This design was run with a modified .lib file in place of the original IHP SG13G2 PDK's. Gate delays, capacitances and power were changed (see the excerpt below), so these are not the results of the original IHP SG13G2. The PDK's .lef, .gds and wire RC files are unchanged.

==> config.mk <==
export PLATFORM = ihp-sg13g2
export DESIGN_NAME = intfmux8_tx
export DESIGN_NICKNAME = d
export VERILOG_FILES = /design/src/rtl/intfmux8_tx.sv
export SDC_FILE = /design/constraint.sdc
export NUM_CORES = 1
export LEC_CHECK = 0
export ABC_AREA = 1
export BUFFER_PORTS_ARGS = -buffer_cell sg13g2_buf_2
export CAP_MARGIN = 10
export CORE_AREA = 20 20 83 86
export DETAILED_ROUTE_END_ITERATION = 7
export DIE_AREA = 0 0 103 106
export LIB_FILES = /design/modified/sg13g2_stdcell_typ_1p20V_25C.lib
export SLEW_MARGIN = 20
export SYNTH_ARGS = -nofsm -noshare
export SYNTH_HDL_FRONTEND = slang
export SYNTH_SLANG_ARGS = --single-unit
==> constraint.sdc <==
create_clock -name synclk -period 1 [get_ports synclk]
set_input_delay 0.15 -clock synclk [delete_from_list [all_inputs] [get_ports synclk]]
set_output_delay 0.15 -clock synclk [all_outputs]
set_load 0.005 [all_outputs]
==> src/rtl/intfmux8_tx.sv <==
// Transmit serializer: one DATABIT word per frame, sent MSB lane first, each lane held MAXTS cycles.
// Optional INTFMUX8_IDLEZERO_EN: underrun frames carry zeros instead of repeating the last word.
module intfmux8_tx #(
  parameter int LINEBIT = 1,
  parameter int DEMUX   = 4,
  parameter int BITTS   = 3,
  parameter int MAXTS   = 6,
  parameter int DATABIT = DEMUX*LINEBIT
) (
  input  logic               synclk,
  input  logic               rst,
  input  logic [DATABIT-1:0] idat,
  input  logic               ivalid,
  output logic               iready,
  output logic [LINEBIT-1:0] odat,
  output logic               osyn,
  output logic               ounder
);
  localparam int PW = (DEMUX > 1) ? $clog2(DEMUX) : 1;

  logic [BITTS-1:0]   cntts_q, cntts_d;
  logic [PW-1:0]      cntph_q, cntph_d;
  logic [DATABIT-1:0] shreg_q, shreg_d;
  logic [DATABIT-1:0] hreg_q, hreg_d;
  logic               hvalid_q, hvalid_d;
  logic [LINEBIT-1:0] odat_q, odat_d;
  logic               osyn_q, osyn_d;
  logic               ounder_q, ounder_d;
  logic               ts_wrap, endframe, xfer;
  logic [LINEBIT-1:0] lane;

  always_comb begin
    ts_wrap  = (cntts_q == BITTS'(MAXTS-1));
    endframe = ts_wrap && (cntph_q == PW'(DEMUX-1));
    iready   = ~hvalid_q | endframe;
    xfer     = ivalid & iready;

    cntts_d = ts_wrap ? '0 : cntts_q + BITTS'(1);
    cntph_d = cntph_q;
    if (ts_wrap)
      cntph_d = (cntph_q == PW'(DEMUX-1)) ? '0 : cntph_q + PW'(1);

    lane = '0;
    for (int i = 0; i < DEMUX; i++)
      if (cntph_q == PW'(i)) lane = shreg_q[DATABIT-1-i*LINEBIT -: LINEBIT];
    odat_d = lane;

    // A single-lane frame has no phase to key on, so the strobe dips on the last slot instead.
    if (DEMUX >= 2) osyn_d = (cntph_q == '0);
    else            osyn_d = ~ts_wrap;

    shreg_d  = shreg_q;
    hreg_d   = hreg_q;
    hvalid_d = hvalid_q;
    ounder_d = 1'b0;
    if (endframe) begin
      if (hvalid_q) begin
        shreg_d = hreg_q;
        if (xfer) hreg_d   = idat;
        else      hvalid_d = 1'b0;
      end else if (xfer) begin
        shreg_d = idat;
      end else begin
        ounder_d = 1'b1;
`ifdef INTFMUX8_IDLEZERO_EN
        shreg_d = '0;
`else
        shreg_d = shreg_q;
`endif
      end
    end else if (xfer) begin
      hreg_d   = idat;
      hvalid_d = 1'b1;
    end
  end

  always_ff @(posedge synclk or posedge rst) begin
    if (rst) begin
      cntts_q  <= '0;
      cntph_q  <= '0;
      shreg_q  <= '0;
      hreg_q   <= '0;
      hvalid_q <= 1'b0;
      odat_q   <= '0;
      osyn_q   <= 1'b0;
      ounder_q <= 1'b0;
    end else begin
      cntts_q  <= cntts_d;
      cntph_q  <= cntph_d;
      shreg_q  <= shreg_d;
      hreg_q   <= hreg_d;
      hvalid_q <= hvalid_d;
      odat_q   <= odat_d;
      osyn_q   <= osyn_d;
      ounder_q <= ounder_d;
    end
  end

  assign odat   = odat_q;
  assign osyn   = osyn_q;
  assign ounder = ounder_q;
endmodule

==> ihp-sg13g2_excerpts/config.mk <==
# From ihp-sg13g2/config.mk (excerpt)
# A value set with ?= is a default, which the design's own settings replace.
export DONT_USE_CELLS += \
sg13g2_lgcp_1 \
sg13g2_sighold \
sg13g2_slgcp_1 \
sg13g2_dfrbp_2
export IO_PLACER_V ?= Metal2
export IO_PLACER_H ?= Metal3
export CORE_MARGIN ?= 17.5
export PLACE_DENSITY ?= 0.65
export MIN_ROUTING_LAYER    ?= Metal2
export MAX_ROUTING_LAYER    ?= Metal5
==> ihp-sg13g2_excerpts/tech.lef <==
# From ihp-sg13g2/lef/sg13g2_tech.lef (excerpt)
LAYER Metal1
  TYPE ROUTING ;
  DIRECTION HORIZONTAL ;
  PITCH 0.42 ;
  WIDTH 0.16 ;
END Metal1
LAYER Metal2
  TYPE ROUTING ;
  DIRECTION VERTICAL ;
  PITCH 0.48 ;
  WIDTH 0.20 ;
END Metal2
LAYER Metal3
  TYPE ROUTING ;
  DIRECTION HORIZONTAL ;
  PITCH 0.42 ;
  WIDTH 0.20 ;
END Metal3
LAYER Metal4
  TYPE ROUTING ;
  DIRECTION VERTICAL ;
  PITCH 0.48 ;
  WIDTH 0.20 ;
END Metal4
LAYER Metal5
  TYPE ROUTING ;
  DIRECTION HORIZONTAL ;
  PITCH 0.42 ;
  WIDTH 0.20 ;
END Metal5
# From ihp-sg13g2/lef/sg13g2_stdcell.lef (excerpt)
SITE CoreSite
  CLASS CORE ;
  SIZE 0.48 BY 3.78 ;
END CoreSite
==> ihp-sg13g2_excerpts/setRC.tcl <==
# From ihp-sg13g2/setRC.tcl (excerpt)
# kohm/um and pF/um, for estimates until the routed wires are extracted.
set_layer_rc -layer Metal2 -resistance 2.53519E-03 -capacitance 1.69121E-04
set_layer_rc -layer Metal3 -resistance 1.54329E-03 -capacitance 1.82832E-04
set_layer_rc -layer Metal4 -resistance 6.31424E-04 -capacitance 1.66454E-04
set_layer_rc -layer Metal5 -resistance 6.84051E-04 -capacitance 8.57431E-05
set_wire_rc -signal -resistance 2.07259E-03 -capacitance 1.73072E-04
set_wire_rc -clock -resistance 2.48603E-03 -capacitance 1.44812E-04
==> ihp-sg13g2_excerpts/modified/cells.lib <==
/* modified .lib: these are not the original PDK's values */
/* Excerpt of the modified library that the flow read. Cells: for some kinds of gate, the type with
   the most total area after synthesis (run 1). It also covers part of the worst setup path after
   layout (run 1). Delay tables are given for some arcs of that path, cut to the rows and columns
   near its slews and loads. Further tables are examples, with their first few index points only.
   Everything else is left out. */
/* /design/modified/sg13g2_stdcell_typ_1p20V_25C.lib (modified) */
library (sg13g2_stdcell_typ_1p20V_25C) {
  delay_model : table_lookup;
  capacitive_load_unit (1,pf);
  leakage_power_unit : "1pW";
  time_unit : "1ns";
  voltage_unit : "1V";
  nom_voltage : 1.2;
  power_lut_template (POWER_7x7ds1) {
    variable_1 : input_transition_time;
    variable_2 : total_output_net_capacitance;
  }
  lu_table_template (TIMING_DELAY_7x7ds1) {
    variable_1 : input_net_transition;
    variable_2 : total_output_net_capacitance;
  }
  power_lut_template (passive_POWER_7x1ds1) {
    variable_1 : input_transition_time;
  }
  cell (sg13g2_a21oi_1) {
    area : 9.072;
    cell_leakage_power : 125.925;
    pin (Y) {
      direction : "output";
      function : "!((A1*A2)+B1)";
      timing () {
        related_pin : "A1";
        timing_sense : negative_unate;
        timing_type : combinational;
        cell_rise (TIMING_DELAY_7x7ds1) {
          index_1 ("0.0186, 0.0966, 0.174");
          index_2 ("0.001, 0.0234, 0.039");
          values ( \
            "0.0483175, 0.184064, 0.276798", \
            "0.0748272, 0.217497, 0.310668", \
            "0.0893387, 0.245606, 0.339962" \
          );
        }
      }
      internal_power () {
        related_pin : "B1";
        rise_power (POWER_7x7ds1) {
          index_1 ("0.0186, 0.0966");
          index_2 ("0.001, 0.0234, 0.039");
          values ( \
            "0.00160949, 0.00193062, 0.00190099", \
            "0.00156683, 0.00175201, 0.00178648" \
          );
        }
      }
    }
    pin (A1) {
      direction : "input";
      capacitance : 0.00304406;
    }
    pin (A2) {
      direction : "input";
      capacitance : 0.00307998;
    }
    pin (B1) {
      direction : "input";
      capacitance : 0.00290707;
    }
  }
  cell (sg13g2_buf_2) {
    area : 9.072;
    cell_leakage_power : 163.391;
    pin (X) {
      direction : "output";
      function : "A";
      timing () {
        related_pin : "A";
        timing_sense : positive_unate;
        timing_type : combinational;
        cell_rise (TIMING_DELAY_7x7ds1) {
          index_1 ("0.0186, 0.0966, 0.174");
          index_2 ("0.001, 0.0468");
          values ( \
            "0.0308376, 0.0694111", \
            "0.0514296, 0.0905977", \
            "0.0647532, 0.104736" \
          );
        }
      }
    }
    pin (A) {
      direction : "input";
      capacitance : 0.00330027;
    }
  }
  cell (sg13g2_dfrbpq_1) {
    area : 48.9888;
    cell_leakage_power : 581.988;
    pin (Q) {
      direction : "output";
      function : "IQ";
      timing () {
        related_pin : "CLK";
        timing_sense : non_unate;
        timing_type : rising_edge;
        cell_rise (TIMING_DELAY_7x7ds1) {
          index_1 ("0.0186, 0.0966, 0.174");
          index_2 ("0.0234, 0.039");
          values ( \
            "0.208263, 0.24898", \
            "0.24412, 0.284946", \
            "0.268135, 0.308951" \
          );
        }
      }
    }
    pin (CLK) {
      direction : "input";
      capacitance : 0.00285277;
      internal_power () {
        rise_power (passive_POWER_7x1ds1) {
          index_1 ("0.0186, 0.0966, 0.174");
          values ( \
            "0.00740136, 0.00714254, 0.00716022" \
          );
        }
      }
    }
    pin (D) {
      direction : "input";
      capacitance : 0.00146221;
    }
    pin (RESET_B) {
      direction : "input";
      capacitance : 0.00523926;
    }
    ff (IQ,IQN) {
      clear : "RESET_B'";
      clocked_on : "CLK";
      next_state : "D";
    }
  }
  cell (sg13g2_inv_1) {
    area : 5.4432;
    cell_leakage_power : 71.8236;
    pin (Y) {
      direction : "output";
      function : "!(A)";
      timing () {
        related_pin : "A";
        timing_sense : negative_unate;
        timing_type : combinational;
        cell_rise (TIMING_DELAY_7x7ds1) {
          index_1 ("0.0186, 0.0966");
          index_2 ("0.001, 0.0234");
          values ( \
            "0.0137783, 0.0568809", \
            "0.0266884, 0.0853439" \
          );
        }
      }
    }
    pin (A) {
      direction : "input";
      capacitance : 0.00367034;
    }
  }
  cell (sg13g2_inv_4) {
    area : 10.8864;
    pin (Y) {
      direction : "output";
      function : "!(A)";
      timing () {
        related_pin : "A";
        timing_sense : negative_unate;
        timing_type : combinational;
        cell_fall (TIMING_DELAY_7x7ds1) {
          index_1 ("0.0966, 0.174, 0.3294");
          index_2 ("0.001, 0.0936, 0.156");
          values ( \
            "0.0214268, 0.0788436, 0.104229", \
            "0.0267557, 0.10159, 0.131566", \
            "0.0334027, 0.135645, 0.174251" \
          );
        }
      }
    }
    pin (A) {
      direction : "input";
      capacitance : 0.014363;
    }
  }
  cell (sg13g2_nand2_2) {
    area : 10.8864;
    pin (Y) {
      direction : "output";
      function : "!(A*B)";
      timing () {
        related_pin : "A";
        timing_sense : negative_unate;
        timing_type : combinational;
        cell_fall (TIMING_DELAY_7x7ds1) {
          index_1 ("0.0186, 0.0966, 0.174");
          index_2 ("0.001, 0.0468, 0.078");
          values ( \
            "0.0252607, 0.116923, 0.177436", \
            "0.0442844, 0.154595, 0.215844", \
            "0.0550181, 0.187317, 0.252323" \
          );
        }
      }
    }
    pin (A) {
      direction : "input";
      capacitance : 0.00648628;
    }
    pin (B) {
      direction : "input";
      capacitance : 0.00662723;
    }
  }
  cell (sg13g2_nand3_1) {
    area : 9.072;
    cell_leakage_power : 119.443;
    pin (Y) {
      direction : "output";
      function : "!(A*B*C)";
    }
    pin (A) {
      direction : "input";
      capacitance : 0.00334053;
    }
    pin (B) {
      direction : "input";
      capacitance : 0.00349101;
    }
    pin (C) {
      direction : "input";
      capacitance : 0.00345584;
    }
  }
  cell (sg13g2_nor2_1) {
    area : 7.2576;
    cell_leakage_power : 150.921;
    pin (Y) {
      direction : "output";
      function : "!(A+B)";
      internal_power () {
        related_pin : "B";
        rise_power (POWER_7x7ds1) {
          index_1 ("0.0186, 0.0966");
          index_2 ("0.001, 0.0234, 0.039");
          values ( \
            "0.00231879, 0.0027525, 0.0027551", \
            "0.0022322, 0.00248956, 0.00252643" \
          );
        }
      }
    }
    pin (A) {
      direction : "input";
      capacitance : 0.00361841;
    }
    pin (B) {
      direction : "input";
      capacitance : 0.00347368;
    }
  }
  cell (sg13g2_nor2_2) {
    area : 10.8864;
    pin (Y) {
      direction : "output";
      function : "!(A+B)";
      timing () {
        related_pin : "B";
        timing_sense : negative_unate;
        timing_type : combinational;
        cell_rise (TIMING_DELAY_7x7ds1) {
          index_1 ("0.0186, 0.0966, 0.174");
          index_2 ("0.001, 0.0234");
          values ( \
            "0.0183259, 0.0585971", \
            "0.0304351, 0.0786128", \
            "0.0366661, 0.0953517" \
          );
        }
        cell_fall (TIMING_DELAY_7x7ds1) {
          index_1 ("0.0186, 0.0966");
          index_2 ("0.0234, 0.039, 0.0648");
          values ( \
            "0.0280901, 0.0383824, 0.055317", \
            "0.0513594, 0.0645696, 0.083747" \
          );
        }
      }
    }
    pin (A) {
      direction : "input";
      capacitance : 0.00690595;
    }
    pin (B) {
      direction : "input";
      capacitance : 0.00666914;
    }
  }
  cell (sg13g2_xnor2_1) {
    area : 14.5152;
    cell_leakage_power : 360.319;
    pin (Y) {
      direction : "output";
      function : "!(A^B)";
      timing () {
        related_pin : "A";
        timing_sense : non_unate;
        timing_type : combinational;
        cell_rise (TIMING_DELAY_7x7ds1) {
          index_1 ("0.0186, 0.0966");
          index_2 ("0.001, 0.0234, 0.039");
          values ( \
            "0.0342695, 0.117441, 0.174099", \
            "0.0516208, 0.137707, 0.194594" \
          );
        }
      }
    }
    pin (A) {
      direction : "input";
      capacitance : 0.00517205;
    }
    pin (B) {
      direction : "input";
      capacitance : 0.00468125;
    }
  }
}
Results with the modified .lib:
[Yosys cells after proc, flatten, opt, wreduce, memory -nomap -nowiden]
Cells that the tools add are included.
Widths: inputs -> output; s select.
Word-level totals
  flip-flop bits (word level): 17
  logic and storage cells: 41
Operators by class
  multiplexer cells: 18
  reduce and logical (&&, ||, !) cells: 5
  eq/ne operators: 5
  bitwise logic cells: 3
  add/subtract/negate cells: 2
Operator list (number)
  $mux 4: 5
  $mux 1: 11
  $eq 2x2->1 const B: 2
  $reduce_bool 2->1: 2
  $add 3x1->3 const B: 1
  $eq 3x3->1 const B: 1
  $mux 3: 1
  $add 2x1->2 const B: 1
  $eq 2x1->1 const B: 1
  $logic_not 2->1: 1
  $mux 2: 1
  $ne 2x2->1 const B: 1
  $reduce_and 2->1: 1
  $and 1x1->1: 1
  $logic_and 1x1->1: 1
  $not 1->1: 1
  $or 1x1->1: 1

[Longest topological paths before layout]
Gate-level depths: netlist (run 1).
  depth in word-level cells: 7
  depth in mapped cells: 8
  depth with buffers taken out: 8

[Least setup slack after synthesis (run 1)]
Ideal clock, no wire load.
  kind: register -> register
  start point: register cntts_q[0]
  end point: register hreg_q[0]
  setup slack: 331 ps
  arrival: 560 ps
  library setup time: 108 ps
  stages on the path, launching flop included: 9
  buffers on the path: 0
  cells stage by stage: dfrbpq_1 -> inv_4 -> nor2_2 -> nand2_2 -> nor2_2 -> nor2_2 -> nor3_2 -> nor2_1 -> nor2_1
Between the ends
  longest elaborated chain between the ends: 7
  elaborated cells between the ends (all ways): 8
RTL lines
  start: declaration: line 21  | logic [BITTS-1:0] cntts_q, cntts_d;
  start signal: assignment: line 88  | cntts_q <= cntts_d;
  $eq 3x3->1 (*): line 33  | ts_wrap = (cntts_q == BITTS'(MAXTS-1));
  $logic_and 1x1->1 (*): line 34  | endframe = ts_wrap && (cntph_q == PW'(DEMUX-1));
  $or 1x1->1: line 35  | iready = ~hvalid_q | endframe;
  $and 1x1->1: line 36  | xfer = ivalid & iready;
  $mux 4 (2 in a row)
  $mux 4: line 56  | if (endframe) begin
  end signal: assignment: line 91  | hreg_q <= hreg_d;
  end: declaration: line 24  | logic [DATABIT-1:0] hreg_q, hreg_d;
Every way passes the cells marked *; elsewhere a longest branch is shown, timed or not. The select of a mux whose other input is x is not followed.
A chain may end at the register's enable or synchronous reset.

[Worst setup path after layout (run 1)]
  start point: register cntts_q[0]
  end point: output port iready
Between the ends
  longest elaborated chain between the ends: 3
RTL lines
  $eq 3x3->1: line 33
  $logic_and 1x1->1: line 34
  $or 1x1->1: line 35
  end: declaration: line 14  | output logic iready,
No other way between the ends.

[The excerpt's cells in the synthesized netlist (run 1)]
Instances and area
  dfrbpq_1: number 17, area of all instances 832.8 sq um
  nor2_1: number 19, area of all instances 137.9 sq um
  a21oi_1: number 9, area of all instances 81.6 sq um
  inv_1: number 9, area of all instances 49.0 sq um
  nor2_2: number 4, area of all instances 43.5 sq um
  nand3_1: number 3, area of all instances 27.2 sq um
  xnor2_1: number 1, area of all instances 14.5 sq um
  inv_4: number 1, area of all instances 10.9 sq um
  nand2_2: number 1, area of all instances 10.9 sq um
  buf_2: number 1, area of all instances 9.1 sq um
  other types (7): number 18, area of all instances 181.4 sq um
  total: number 83, area of all instances 1398.9 sq um

[Slew, load and delay along the final worst setup path (run 1)]
Loads are pin plus wire capacitance. Wire resistance can move a delay away from a plain table lookup.
Start of the path
  kind: register -> output
  clock arrival at the launching flip-flop: 0.1007 ns
Arcs
  dfrbpq_1: arc CLK -> Q, transitions rise -> rise, wire delay to the input 0.0000 ns, input transition 0.0320 ns, output load 0.0240 pF, arc delay 0.2159 ns
  inv_4: arc A -> Y, transitions rise -> fall, wire delay to the input 0.0002 ns, input transition 0.0972 ns, output load 0.0150 pF, arc delay 0.0301 ns
  nor2_2: arc B -> Y, transitions fall -> rise, wire delay to the input 0.0002 ns, input transition 0.0199 ns, output load 0.0072 pF, arc delay 0.0297 ns
  nand2_2: arc A -> Y, transitions rise -> fall, wire delay to the input 0.0001 ns, input transition 0.0290 ns, output load 0.0303 pF, arc delay 0.0877 ns
  nor2_2: arc B -> Y, transitions fall -> rise, wire delay to the input 0.0004 ns, input transition 0.0922 ns, output load 0.0210 pF, arc delay 0.0722 ns
  nor2_2: arc B -> Y, transitions rise -> fall, wire delay to the input 0.0002 ns, input transition 0.0650 ns, output load 0.0332 pF, arc delay 0.0491 ns
  inv_1: arc A -> Y, transitions fall -> rise, wire delay to the input 0.0005 ns, input transition 0.0383 ns, output load 0.0041 pF, arc delay 0.0236 ns
  buf_2: arc A -> X, transitions rise -> rise, wire delay to the input 0.0000 ns, input transition 0.0188 ns, output load 0.0078 pF, arc delay 0.0366 ns
End of the path
  arrival: 0.6474 ns
  required time: 0.8500 ns
  setup slack: 0.2026 ns

Results with the modified .lib:
==> results of run 1 <==
[flip-flops by register name (all words and copies together) (netlist names)]
signal,cells
cntts_q,3
shreg_q,4
osyn,1
hvalid_q,1
hreg_q,4
odat,1
cntph_q,2
ounder,1
[synth_stat cells]
| cell type | n |
|---|---|
| nand2_2 | 1 |
| nand3_1 | 3 |
| dfrbpq_1 | 17 |
| inv_2 | 1 |
| nor3_1 | 2 |
| a21oi_1 | 9 |
| inv_4 | 1 |
| nand2_1 | 2 |
| nor4_1 | 4 |
| nor2_1 | 19 |
| nor2_2 | 4 |
| buf_2 | 1 |
| xnor2_1 | 1 |
| nor3_2 | 2 |
| a22oi_1 | 1 |
| inv_1 | 9 |
| nor2b_1 | 6 |
[metal layers]
| metal | up-vias | wire length, µm | global-route usage |
|---|---|---|---|
| Metal1 | 320 | - | - |
| Metal2 | 254 | 1051 | 0.07770 |
| Metal3 | 10 | 1031 | 0.05234 |
| Metal4 | 0 | 27 | 0 |
| Metal5 | - | 0 | 0 |
[final timing paths]
| check | from | endpoint | slack (ns) |
|---|---|---|---|
| min in group asynchronous | rst | ounder$_DFF_PP0_ | 0.21 |
| hold reg to reg | hreg_q[0]$_DFFE_PP0P_ | hreg_q[0]$_DFFE_PP0P_ | 0.26 |
| setup / recovery | cntts_q[0]$_DFF_PP0_ | iready | 0.20 |
| setup reg to reg | cntts_q[0]$_DFF_PP0_ | hreg_q[2]$_DFFE_PP0P_ | 0.24 |
| max in group asynchronous | rst | hreg_q[3]$_DFFE_PP0P_ | 0.62 |
| hold / removal | ivalid | ounder$_DFF_PP0_ | 0.18 |
[per-stage QoR]
| step | setup WS, ns | util | power, mW | cells | hold slack (ns) |
|---|---|---|---|---|---|
| after global placement | 0.2702 | 0.3981 | 0.9434 | 95 | 0.2473 |
| after detailed placement | 0.2377 | 0.3981 | 0.9442 | 95 | 0.2493 |
| after global routing | 0.1352 | 0.4159 | 1.287 | 103 | 0.1666 |
| after CTS | 0.1895 | 0.4159 | 1.228 | 103 | 0.1700 |
| final | 0.2026 | 0.4159 | 1.210 | 103 | 0.1776 |
| after floorplan | 0.3311 | - | 0.8804 | 83 | 0.2363 |
[report_power, final]
part	internal, mW	switching, mW
combinational	0.0720	0.0856
sequential	0.728	0.0531
clock	0.106	0.165
[layout make-up]
type | count | area, µm² | area share
Sequential cell | 17 | 832.8 | 0.5306
Timing Repair Buffer | 13 | 112.5 | 0.07168
Clock buffer | 8 | 67.13 | 0.04277
Multi-Input combinational cell | 54 | 489.9 | 0.3121
Inverter | 11 | 67.13 | 0.04277
[layout by cell type, fill, tap and decap left out]
cell,synthesis,final
nand2_1,2,2
nand3_1,3,3
nor3_1,2,2
a21oi_1,9,9
dfrbpq_1,17,17
buf_2,1,15
buf_1,0,6
nor2b_1,6,6
xnor2_1,1,1
inv_4,1,1
nor4_1,4,4
nor3_2,2,2
inv_2,1,1
nor2_2,4,4
inv_1,9,9
nor2_1,19,19
nand2_2,1,1
a22oi_1,1,1
[worst max-delay path, cell delays in order (launching register included)]
cell and delay [ns]:
dfrbpq_1 0.22, inv_4 0.03, nor2_2 0.03, nand2_2 0.09
nor2_2 0.07, nor2_2 0.05, inv_1 0.02, buf_2 0.04
[logic make-up after synthesis]
family                 count (synthesis)
flip-flops                            17
XOR/XNOR                               1
AO/OA/AOI/OAI                         10
buffers and inverters                 12
AND/OR/NAND/NOR                       43
==> summary.txt, run 1 <==
Clocking
  – Post-CTS setup buffers: 0
  – Clock transition at path regs: 0.03 ns
  – CTS Buf Count: 5
  – Worst-Skew Late Latency: 0.10 ns
  – CTS tree: done
  – Clock Root Buffer: buf_2
  – H-tree depth: 2
  – Post-CTS Resized: 0
  – Clock sinks: 17
  – Cts hold-fix bufs: 0
  – CTS max path bufs: 2

Floorplanning
  – Die Ht: 106 µm
  – IO Count: 11
  – Tap cells: 0
  – Initial Util: 0.3707
  – Core Area: ~3800 µm²
  – Die Width: 103 µm
  – FP Rows: 16
  – Die area: 10920 µm²

Critical path
  – CP max FO: 7
  – WP data required: 0.85 ns
  – Cells on worst reg2reg path: 8
  – Startpoint types: flip-flop
  – Crit end category: output pin
  – Worst EP arrival: 0.65 ns
  – Critical path type: reg -> out

Timing
  – Slew margin rel.: 0.9491
  – Minimum clock period: 0.7974 ns
  – Slew of the pin with the lowest slew margin: 0.1275 ns
  – TNS Setup: 0 ns
  – Final-report setup violation count: 0
  – Max-fanout violation count: 0
  – Layout Skew: about 0.0025 ns
  – Hold Fails Final Rpt: 0
  – RSZ-0062 raised after global routing: false
  – Slew Viols, Final: 0
  – Fmax: 1.254 GHz
  – Crit share post-route: 0.7974

Routing
  – Initial DRT Pass Iterations: 4
  – Drt drc: 0
  – Drt total wl: ~2100 µm
  – Antenna Nets Post-Route: 0
  – Drt wl/cell: approximately 20 µm
  – DR vias: 584
  – Via density: 5.670
  – DR iter-0 viols: 40

Run
  – Total of max-cap violations: 0

GRT
  – First-pass GRT wire length: 3420 µm
  – Vias in the first global route: between 500 and 600
  – Initial antenna violation count: 0
  – Congestion Overflow GR: 0
  – Largest net degree at the start of global routing: 9
  – GRT Util Overall: 0.03160

Synthesis
  – Mux share of post-synthesis cell area: 0
  – Synth Instances: between 80 and 90
  – Xor/xnor cell area share of the yosys netlist: 0.01038
  – Largest family of logic cells by synthesized area: simple AND/OR/NAND/NOR gates
  – Synth unique cells: 17
  – Yosys warnings: 1
  – Syn nets: 90
  – #FFs+latches synth: 17
  – Synth top area share: 0.5953
  – Post-synthesis simple-gate area fraction: 0.2737
  – Synth top area cells: dfrbpq_1, nor2_1, a21oi_1, nor2b_1, inv_1
  – Seq/Total Area, Yosys: 0.5953
  – Post-Synthesis Cell Area: 1399 µm²
  – Post-synth top area cell: dfrbpq_1
  – Post-synthesis compound-gate area fraction: 0.06612
  – Syn avg cell area: 16.85 µm²

Final layout
  – # diodes: 0
  – Fill cells: ~240
  – Fin nets: 109
  – Share of cells above drive strength 1: 0.2330
  – Synthesis-to-finish area growth: 12.19%
  – Design Area, Final: about 1600 µm²

Worst hold path
  – Hold Path Stages: 3
  – Worst Hold Class: in -> reg

Power
  – Lkg Pwr: ~160 nW
  – Power Density: 771.0 nW/µm²
  – Maximum VDD drop: 5.863 mV

Placement
  – RD Place Congestion: 0.5135
  – Port bufs: 10
  – DP Wirelength: 1590 µm
  – Placed cell area: 1502 µm²

Run status
  – Outcome: complete, no violations
(Power assumes the default switching activity.)
==> inputs of run 2 (changes only) <==
- ABC_AREA: 1 -> 0
- clock period: 1 -> 0.8 ns (I/O delays scaled with it)
Results with the modified .lib:
==> run 2 against run 1 <==
Net effect: flip-flop and latch count is the same; worst hold slack worse by 0.034 ns; clock skew is 0.0030 ns higher; power up 4.1%; non-clock buffer count up 10; sequential power grew 6.5%; wire length decreased by 2.8%; utilization increased by 0.29 points; clock power grew 24%; synthesized cell count down 23%; register-to-register slack got worse by 0.21 ns; critical path type is now reg -> reg; critical endpoint is now hreg_q[0]$_DFFE_PP0P_; largest cell class unchanged; largest power group unchanged.
==> summary.txt, run 2 <==
Run status
  – Outcome: complete, no violations

Power
  – Total power: 1.260 mW (+4.1%)
  – Maximum VDD drop: 4.144 mV (-29%)
  – Power Density: 797.1 nW/µm² (+3.4%)
  – Lkg Pwr: 163.4 nW (-0.72%)
  – Comb power frac: 0.072 (-0.058)
  – Power share of the clock group: 0.267 (+0.043)
  – Switching Share: 0.2182 (-0.03293)
  – P_int: 984.6 µW (+8.7%)
  – Reg power frac: 0.661 (+0.015)
  – Psw: 274.9 µW (-9.5%)

Timing
  – Fmax: 1.292 GHz
  – Slew of the pin with the lowest slew margin: 0.1239 ns (-0.003591 ns)
  – Final-report setup violation count: 0 (unchanged)
  – Slew Viols, Final: 0 (unchanged)
  – Hold Fails Final Rpt: 0 (unchanged)
  – Slew margin rel.: 0.9506 (+0.001432)
  – Minimum clock period: ~0.77 ns
  – Layout Skew: 0.005503 ns (+0.003048 ns)
  – Fin Hold WS: 0.1441 ns (-0.03356 ns)
  – Max-fanout violation count: 0 (unchanged)
  – Crit share post-route: 0.9673
  – RSZ-0062 raised after global routing: true
  – Final Worst Setup Slack: 0.02612 ns (-0.1765 ns)

Floorplanning
  – Tap cells: 0 (unchanged)
  – Die Width: 103 µm (unchanged)
  – Die Ht: 106 µm (unchanged)
  – Initial Util: 0.3514 (-0.01923)
  – FP Rows: 16 (unchanged)
  – Core Area: 3774 µm² (unchanged)
  – IO Count: 11 (unchanged)
  – Die area: 10920 µm² (unchanged)

Critical path
  – Register-to-register setup slack: 0.03 ns (-0.21 ns)
  – Crit end category: flip-flop
  – Critical path type: reg -> reg
  – WP data required: 0.79 ns (-0.06 ns)
  – Startpoint types: flip-flop
  – Worst EP arrival: 0.77 ns (+0.12 ns)
  – CP max FO: 5 (-2)

Synthesis
  – Prevailing post-synth register cell: dfrbpq_1
  – #FFs+latches synth: 17 (unchanged)
  – Synth top area share: 0.6280 (+0.03261)
  – Seq/Total Area, Yosys: 0.6280 (+0.03261)
  – Post-synth top area cell: dfrbpq_1
  – Synth top area cells: dfrbpq_1, mux2_1, o21ai_1, mux4_1, nand2b_1
  – Top cells by count, synth: dfrbpq_1, o21ai_1, inv_1, nor2_1
  – Syn nets: 71 (-21%)
  – Yosys warnings: 1 (unchanged)
  – Synth Instances: 64 (-23%)
  – Most numerous cell in the Yosys netlist: dfrbpq_1
  – Synth unique cells: 22 (+5)
  – Post-Synthesis Cell Area: 1326 µm² (-5.2%)
  – Syn avg cell area: 20.72 µm² (+23%)

Worst hold path
  – Worst Hold Class: in -> reg

GRT
  – GRT Util Overall: 0.03005 (-0.001541)
  – Vias in the first global route: 576 (-1.7%)
  – Congestion Overflow GR: 0 (unchanged)
  – Initial antenna violation count: 0 (unchanged)
  – Largest net degree at the start of global routing: 9 (unchanged)
  – First-pass GRT wire length: 3384 µm (-1.1%)

Routing
  – Drt total wl: 2051 µm (-2.8%)
  – Via density: 5.723 (+0.94%)
  – Drt drc: 0 (unchanged)
  – Initial DRT Pass Iterations: 4 (unchanged)
  – Drt wl/cell: 21.82 µm (+6.6%)
  – DR vias: 538 (-7.9%)
  – DR iter-0 viols: 20 (-50%)
  – Antenna Nets Post-Route: 0 (unchanged)

Placement
  – Setup WS pre-CTS: -0.006323 ns (-0.2440 ns)
  – RD Place Congestion: 0.4863 (-5.3%)
  – DP Wirelength: 1598 µm (+0.47%)
  – Port bufs: 10 (unchanged)

Final layout
  – Share of cells above drive strength 1: 0.2340 (+0.001033)
  – Synthesis-to-finish area growth: 19.15%
  – Fill cells: 237 (unchanged)
  – # diodes: 0 (unchanged)
  – Fin nets: 100 (-8.3%)
  – Commonest non-fill, non-tap cell in the layout: buf_2
  – Commonest non-fill, non-tap cells in the layout: buf_2, dfrbpq_1, buf_1
  – Biggest regs: hreg_q: 4 flops, shreg_q: 4 flops, cntts_q: 3 flops

Clocking
  – Worst-Skew Late Latency: 0.10 ns (about the same)
  – CTS max path bufs: 2 (unchanged)
  – Clock sinks: 17 (unchanged)
  – H-tree depth: 2 (unchanged)
  – Clock Root Buffer: buf_2
  – CTS Buf Count: 5 (unchanged)
  – Clock transition at path regs: 0.03 ns (about the same)
  – CTS tree: done

Run
  – Total of max-cap violations: 0 (unchanged)
==> run 2: changes by cell type after synthesis, moves of 2 or more <==
| cell | previous run | this run |
|---|---|---|
| nor2_1 | 19 | 5 |
| nor2b_1 | 6 | 2 |
| nor3_2 | 2 | 0 |
| nor4_1 | 4 | 0 |
| nand2b_1 | 0 | 4 |
| nor2_2 | 4 | 0 |
| o21ai_1 | 0 | 6 |
| nand3_1 | 3 | 1 |
| a22oi_1 | 1 | 3 |
| mux2_1 | 0 | 4 |
| a21oi_1 | 9 | 1 |
| inv_1 | 9 | 5 |
==> run 2: timing repair <==
item                                    4_1_cts  5_1_grt
pin swaps                                     1        1
hold buffers                                  0        0
endpoints found under the setup margin        4        7
setup buffers                                 0        2
gates resized for setup                       1        1
gates cloned                                  0        0
==> run 2: kinds of logic (layout without fill, tap and decap cells) <==
group,count (synthesis),in the layout,synth area share
multiplexers,5,5,0.08345
flip-flops,17,17,0.6280
buffers and inverters,6,36,0.02599
XOR/XNOR,2,2,0.02189
AND/OR/NAND/NOR,22,22,0.1478
AO/OA/AOI/OAI,12,12,0.09295
==> run 2: stage by stage <==
| stage | cells | area (µm²) | util | TNS (ns) |
|---|---|---|---|---|
| after floorplan | 64 | 1330 | - | -0.4999 |
| after global placement | 85 | 1502 | 0.3981 | 0 |
| after detailed placement | 85 | 1502 | 0.3981 | -0.01407 |
| after CTS | 93 | 1571 | 0.4163 | 0 |
| after global routing | 94 | 1580 | 0.4188 | -0.06789 |
| final | 94 | 1580 | 0.4188 | 0 |
==> run 2: path summary, 6_finish.rpt <==
check / cells past startpoint / startpoint / to
max: 7 / cntts_q[2]$_DFF_PP0_ / hreg_q[0]$_DFFE_PP0P_
min: 2 / idat[1] / hreg_q[1]$_DFFE_PP0P_
max reg2reg: 7 / cntts_q[2]$_DFF_PP0_ / hreg_q[0]$_DFFE_PP0P_
min reg2reg: 1 / hreg_q[1]$_DFFE_PP0P_ / hreg_q[1]$_DFFE_PP0P_
max in group asynchronous: 3 / rst / ounder$_DFF_PP0_
min in group asynchronous: 2 / rst / cntts_q[2]$_DFF_PP0_
==> run 2: area by class of cell <==
type,count,area [µm²],area share
multi-input combinational,41,459.0,0.2905
inverter,5,27.22,0.01722
timing repair buffer,23,190.5,0.1206
clock buffer,8,67.13,0.04248
sequential,17,836.4,0.5293
==> run 2: metal layers <==
metal	GRT usage	vias to the layer above	routed length [µm]
Metal1	-	294	-
Metal2	0.06713	239	1052
Metal3	0.05464	5	993
Metal4	0	0	6
Metal5	0	-	0
==> run 2: critical path, stage by stage (launching register included) <==
cell and delay [ns]:
dfrbpq_2 0.19, nand3b_1 0.07, buf_2 0.05, buf_2 0.05, or3_2 0.11, nand3_1 0.04
buf_2 0.06, mux2_1 0.10
==> run 2: power groups by stage <==
| stage | combinational [mW] | clock, mW | sequential [mW] |
|---|---|---|---|
| after detailed placement | 0.0894 | 0 | 0.840 |
| after global placement | 0.0892 | 0 | 0.839 |
| after floorplan | 0.0541 | 0 | 0.833 |
| final | 0.0906 | 0.337 | 0.832 |
| after CTS | 0.0913 | 0.342 | 0.833 |
| after global routing | 0.102 | 0.365 | 0.836 |
==> inputs of run 3 (changes only) <==
- clock period: 0.8 -> 0.89 ns (I/O delays scaled with it)
Results with the modified .lib:
==> run 3 against run 2 <==
Net effect: utilization shrank 0.72 points; power decreased by 10%; clock-buffer cell count did not move; final cell count decreased by 3.2%; first-iteration DRC count is 20% higher; setup slack gained 0.062 ns; largest power group unchanged; non-clock buffer count is 3 lower; critical endpoint unchanged; highest routed layer unchanged; sequential power shrank 10%; critical path depth down 2; combinational power fell by 9.6%; register-to-register slack better by 0.06 ns; clock skew fell by 0.0016 ns.
==> summary.txt, run 3 (synthesis results as in run 2) <==
Timing
  – Slew Viols, Final: 0 (unchanged)
  – Hold Fails Final Rpt: 0 (unchanged)
  – Final-report setup violation count: 0 (unchanged)
  – Slew margin rel.: 0.9531 (+0.002530)
  – Fin Hold WS: 0.1633 ns (+0.01924 ns)
  – Crit share post-route: 0.9011 (-0.06628)
  – Final Worst Setup Slack: 0.08805 ns (+0.06193 ns)
  – Minimum clock period: 0.8019 ns (+0.02807 ns)
  – Max-fanout violation count: 0 (unchanged)
  – Slew of the pin with the lowest slew margin: 0.1176 ns (-0.006344 ns)
  – RSZ-0062 raised after global routing: false
  – Fmax: 1.247 GHz (-3.5%)
  – Layout Skew: 0.003940 ns (-0.001564 ns)

Final layout
  – Design Area, Final: 1553 µm² (-1.7%)
  – Biggest regs: hreg_q: 4 flops, shreg_q: 4 flops, cntts_q: 3 flops
  – Share of cells above drive strength 1: 0.2088 (-0.02525)
  – # diodes: 0 (unchanged)
  – Post-layout util: 0.4115 (-0.007212)
  – Fin cells: 91 (-3.2%)
  – Commonest non-fill, non-tap cells in the layout: buf_2, dfrbpq_1, buf_1
  – Fin nets: 97 (-3.0%)
  – Synthesis-to-finish area growth: 17.10%

Critical path
  – Startpoint types: flip-flop
  – Worst EP arrival: 0.80 ns (+0.03 ns)
  – Cells on worst reg2reg path: 5 (-2)
  – CP max FO: 4 (-1)
  – Critical path type: reg -> reg
  – WP data required: 0.88 ns (+0.09 ns)
  – Crit end category: flip-flop

Clocking
  – CTS max path bufs: 2 (unchanged)
  – Clock Root Buffer: buf_2
  – H-tree depth: 2 (unchanged)
  – Clock sinks: 17 (unchanged)
  – Post-CTS Resized: 0 (-1)
  – CTS Buf Count: 5 (unchanged)
  – CTS tree: done
  – Worst-Skew Late Latency: 0.10 ns (about the same)
  – Clock transition at path regs: 0.03 ns (about the same)

Placement
  – Port bufs: 10 (unchanged)
  – DP Wirelength: 1475 µm (-7.7%)
  – Setup WS pre-CTS: 0.09660 ns (+0.1029 ns)
  – Placed cell area: 1479 µm² (-1.6%)
  – RD Place Congestion: 0.4819 (-0.90%)
  – Cells after DPL: 82 (-3.5%)

Floorplanning
  – Die Ht: 106 µm (unchanged)
  – IO Count: 11 (unchanged)
  – FP Rows: 16 (unchanged)
  – Die Width: 103 µm (unchanged)
  – Tap cells: 0 (unchanged)
  – Initial Util: 0.3514 (unchanged)
  – Die area: 10920 µm² (unchanged)
  – Core Area: 3774 µm² (unchanged)

GRT
  – First-pass GRT wire length: 3175 µm (-6.2%)
  – Initial antenna violation count: 0 (unchanged)
  – Congestion Overflow GR: 0 (unchanged)
  – Vias in the first global route: 549 (-4.7%)
  – GRT Util Overall: 0.02900 (-0.001060)
  – Largest net degree at the start of global routing: 9 (unchanged)

Routing
  – Drt drc: 0 (unchanged)
  – Via density: 5.637 (-1.5%)
  – DR vias: 513 (-4.6%)
  – DR iter-0 viols: 24 (+20%)
  – Drt wl/cell: 21.87 µm (+0.22%)
  – Initial DRT Pass Iterations: 4 (unchanged)
  – Antenna Nets Post-Route: 0 (unchanged)
  – Drt total wl: 1990 µm (-3.0%)

Power
  – Power Density: 728.9 nW/µm² (-8.6%)
  – Lkg Pwr: 162.0 nW (-0.84%)
  – Maximum VDD drop: 3.077 mV (-26%)

Run status
  – Outcome: complete, no violations

Run
  – Total of max-cap violations: 0 (unchanged)

Worst hold path
  – Worst Hold Class: in -> reg
  – Hold Path Stages: 2 (unchanged)
[run 3: final timing paths]
path	start	end	slack, ns
worst max-delay path	cntts_q[1]$_DFF_PP0_	hreg_q[0]$_DFFE_PP0P_	0.09
worst min-delay path	idat[1]	hreg_q[1]$_DFFE_PP0P_	0.16
worst max register to register	cntts_q[1]$_DFF_PP0_	hreg_q[0]$_DFFE_PP0P_	0.09
worst min register to register	cntts_q[0]$_DFF_PP0_	cntts_q[0]$_DFF_PP0_	0.27
max in group asynchronous	rst	shreg_q[1]$_DFFE_PP0P_	0.50
min in group asynchronous	rst	cntts_q[1]$_DFF_PP0_	0.23
[run 3: routing by layer]
layer,vias to the layer above,track usage,wire [µm]
Metal5,-,0,0
Metal1,286,-,-
Metal2,220,0.06621,964
Metal4,0,0,32
Metal3,7,0.05168,993
[run 3: layout make-up]
cell class	instances	area, µm²
fillers	243	2221
flip-flops and latches	17	836.4
multi-input cells	41	459.0
repair buffers	20	163.3
clock buffers	8	67.13
inverters	5	27.22
[run 3: through the flow]
| stage | power, mW | TNS, ns |
|---|---|---|
| detailed placement | 0.8358 | 0 |
| floorplan | 0.7978 | -0.1399 |
| CTS | 1.141 | 0 |
| global placement | 0.8353 | 0 |
| global route | 1.187 | 0 |
| finish | 1.132 | 0 |
[run 3: repair_timing]
action                                  4_1_cts  5_1_grt
endpoints found under the setup margin        0        4
setup buffers                                 0        1
hold buffers                                  0        0
[run 3: critical path, cell delays in order, from the launching register on]
cell and delay (ns):
dfrbpq_2 0.18, nand3b_1 0.13, o21ai_1 0.13, nand3_1 0.08, buf_1 0.08, mux2_1 0.09
[run 3: report_power, final]
part           switching (mW)  internal (mW)
clock network           0.182          0.119
registers              0.0220          0.727
logic                  0.0428         0.0392
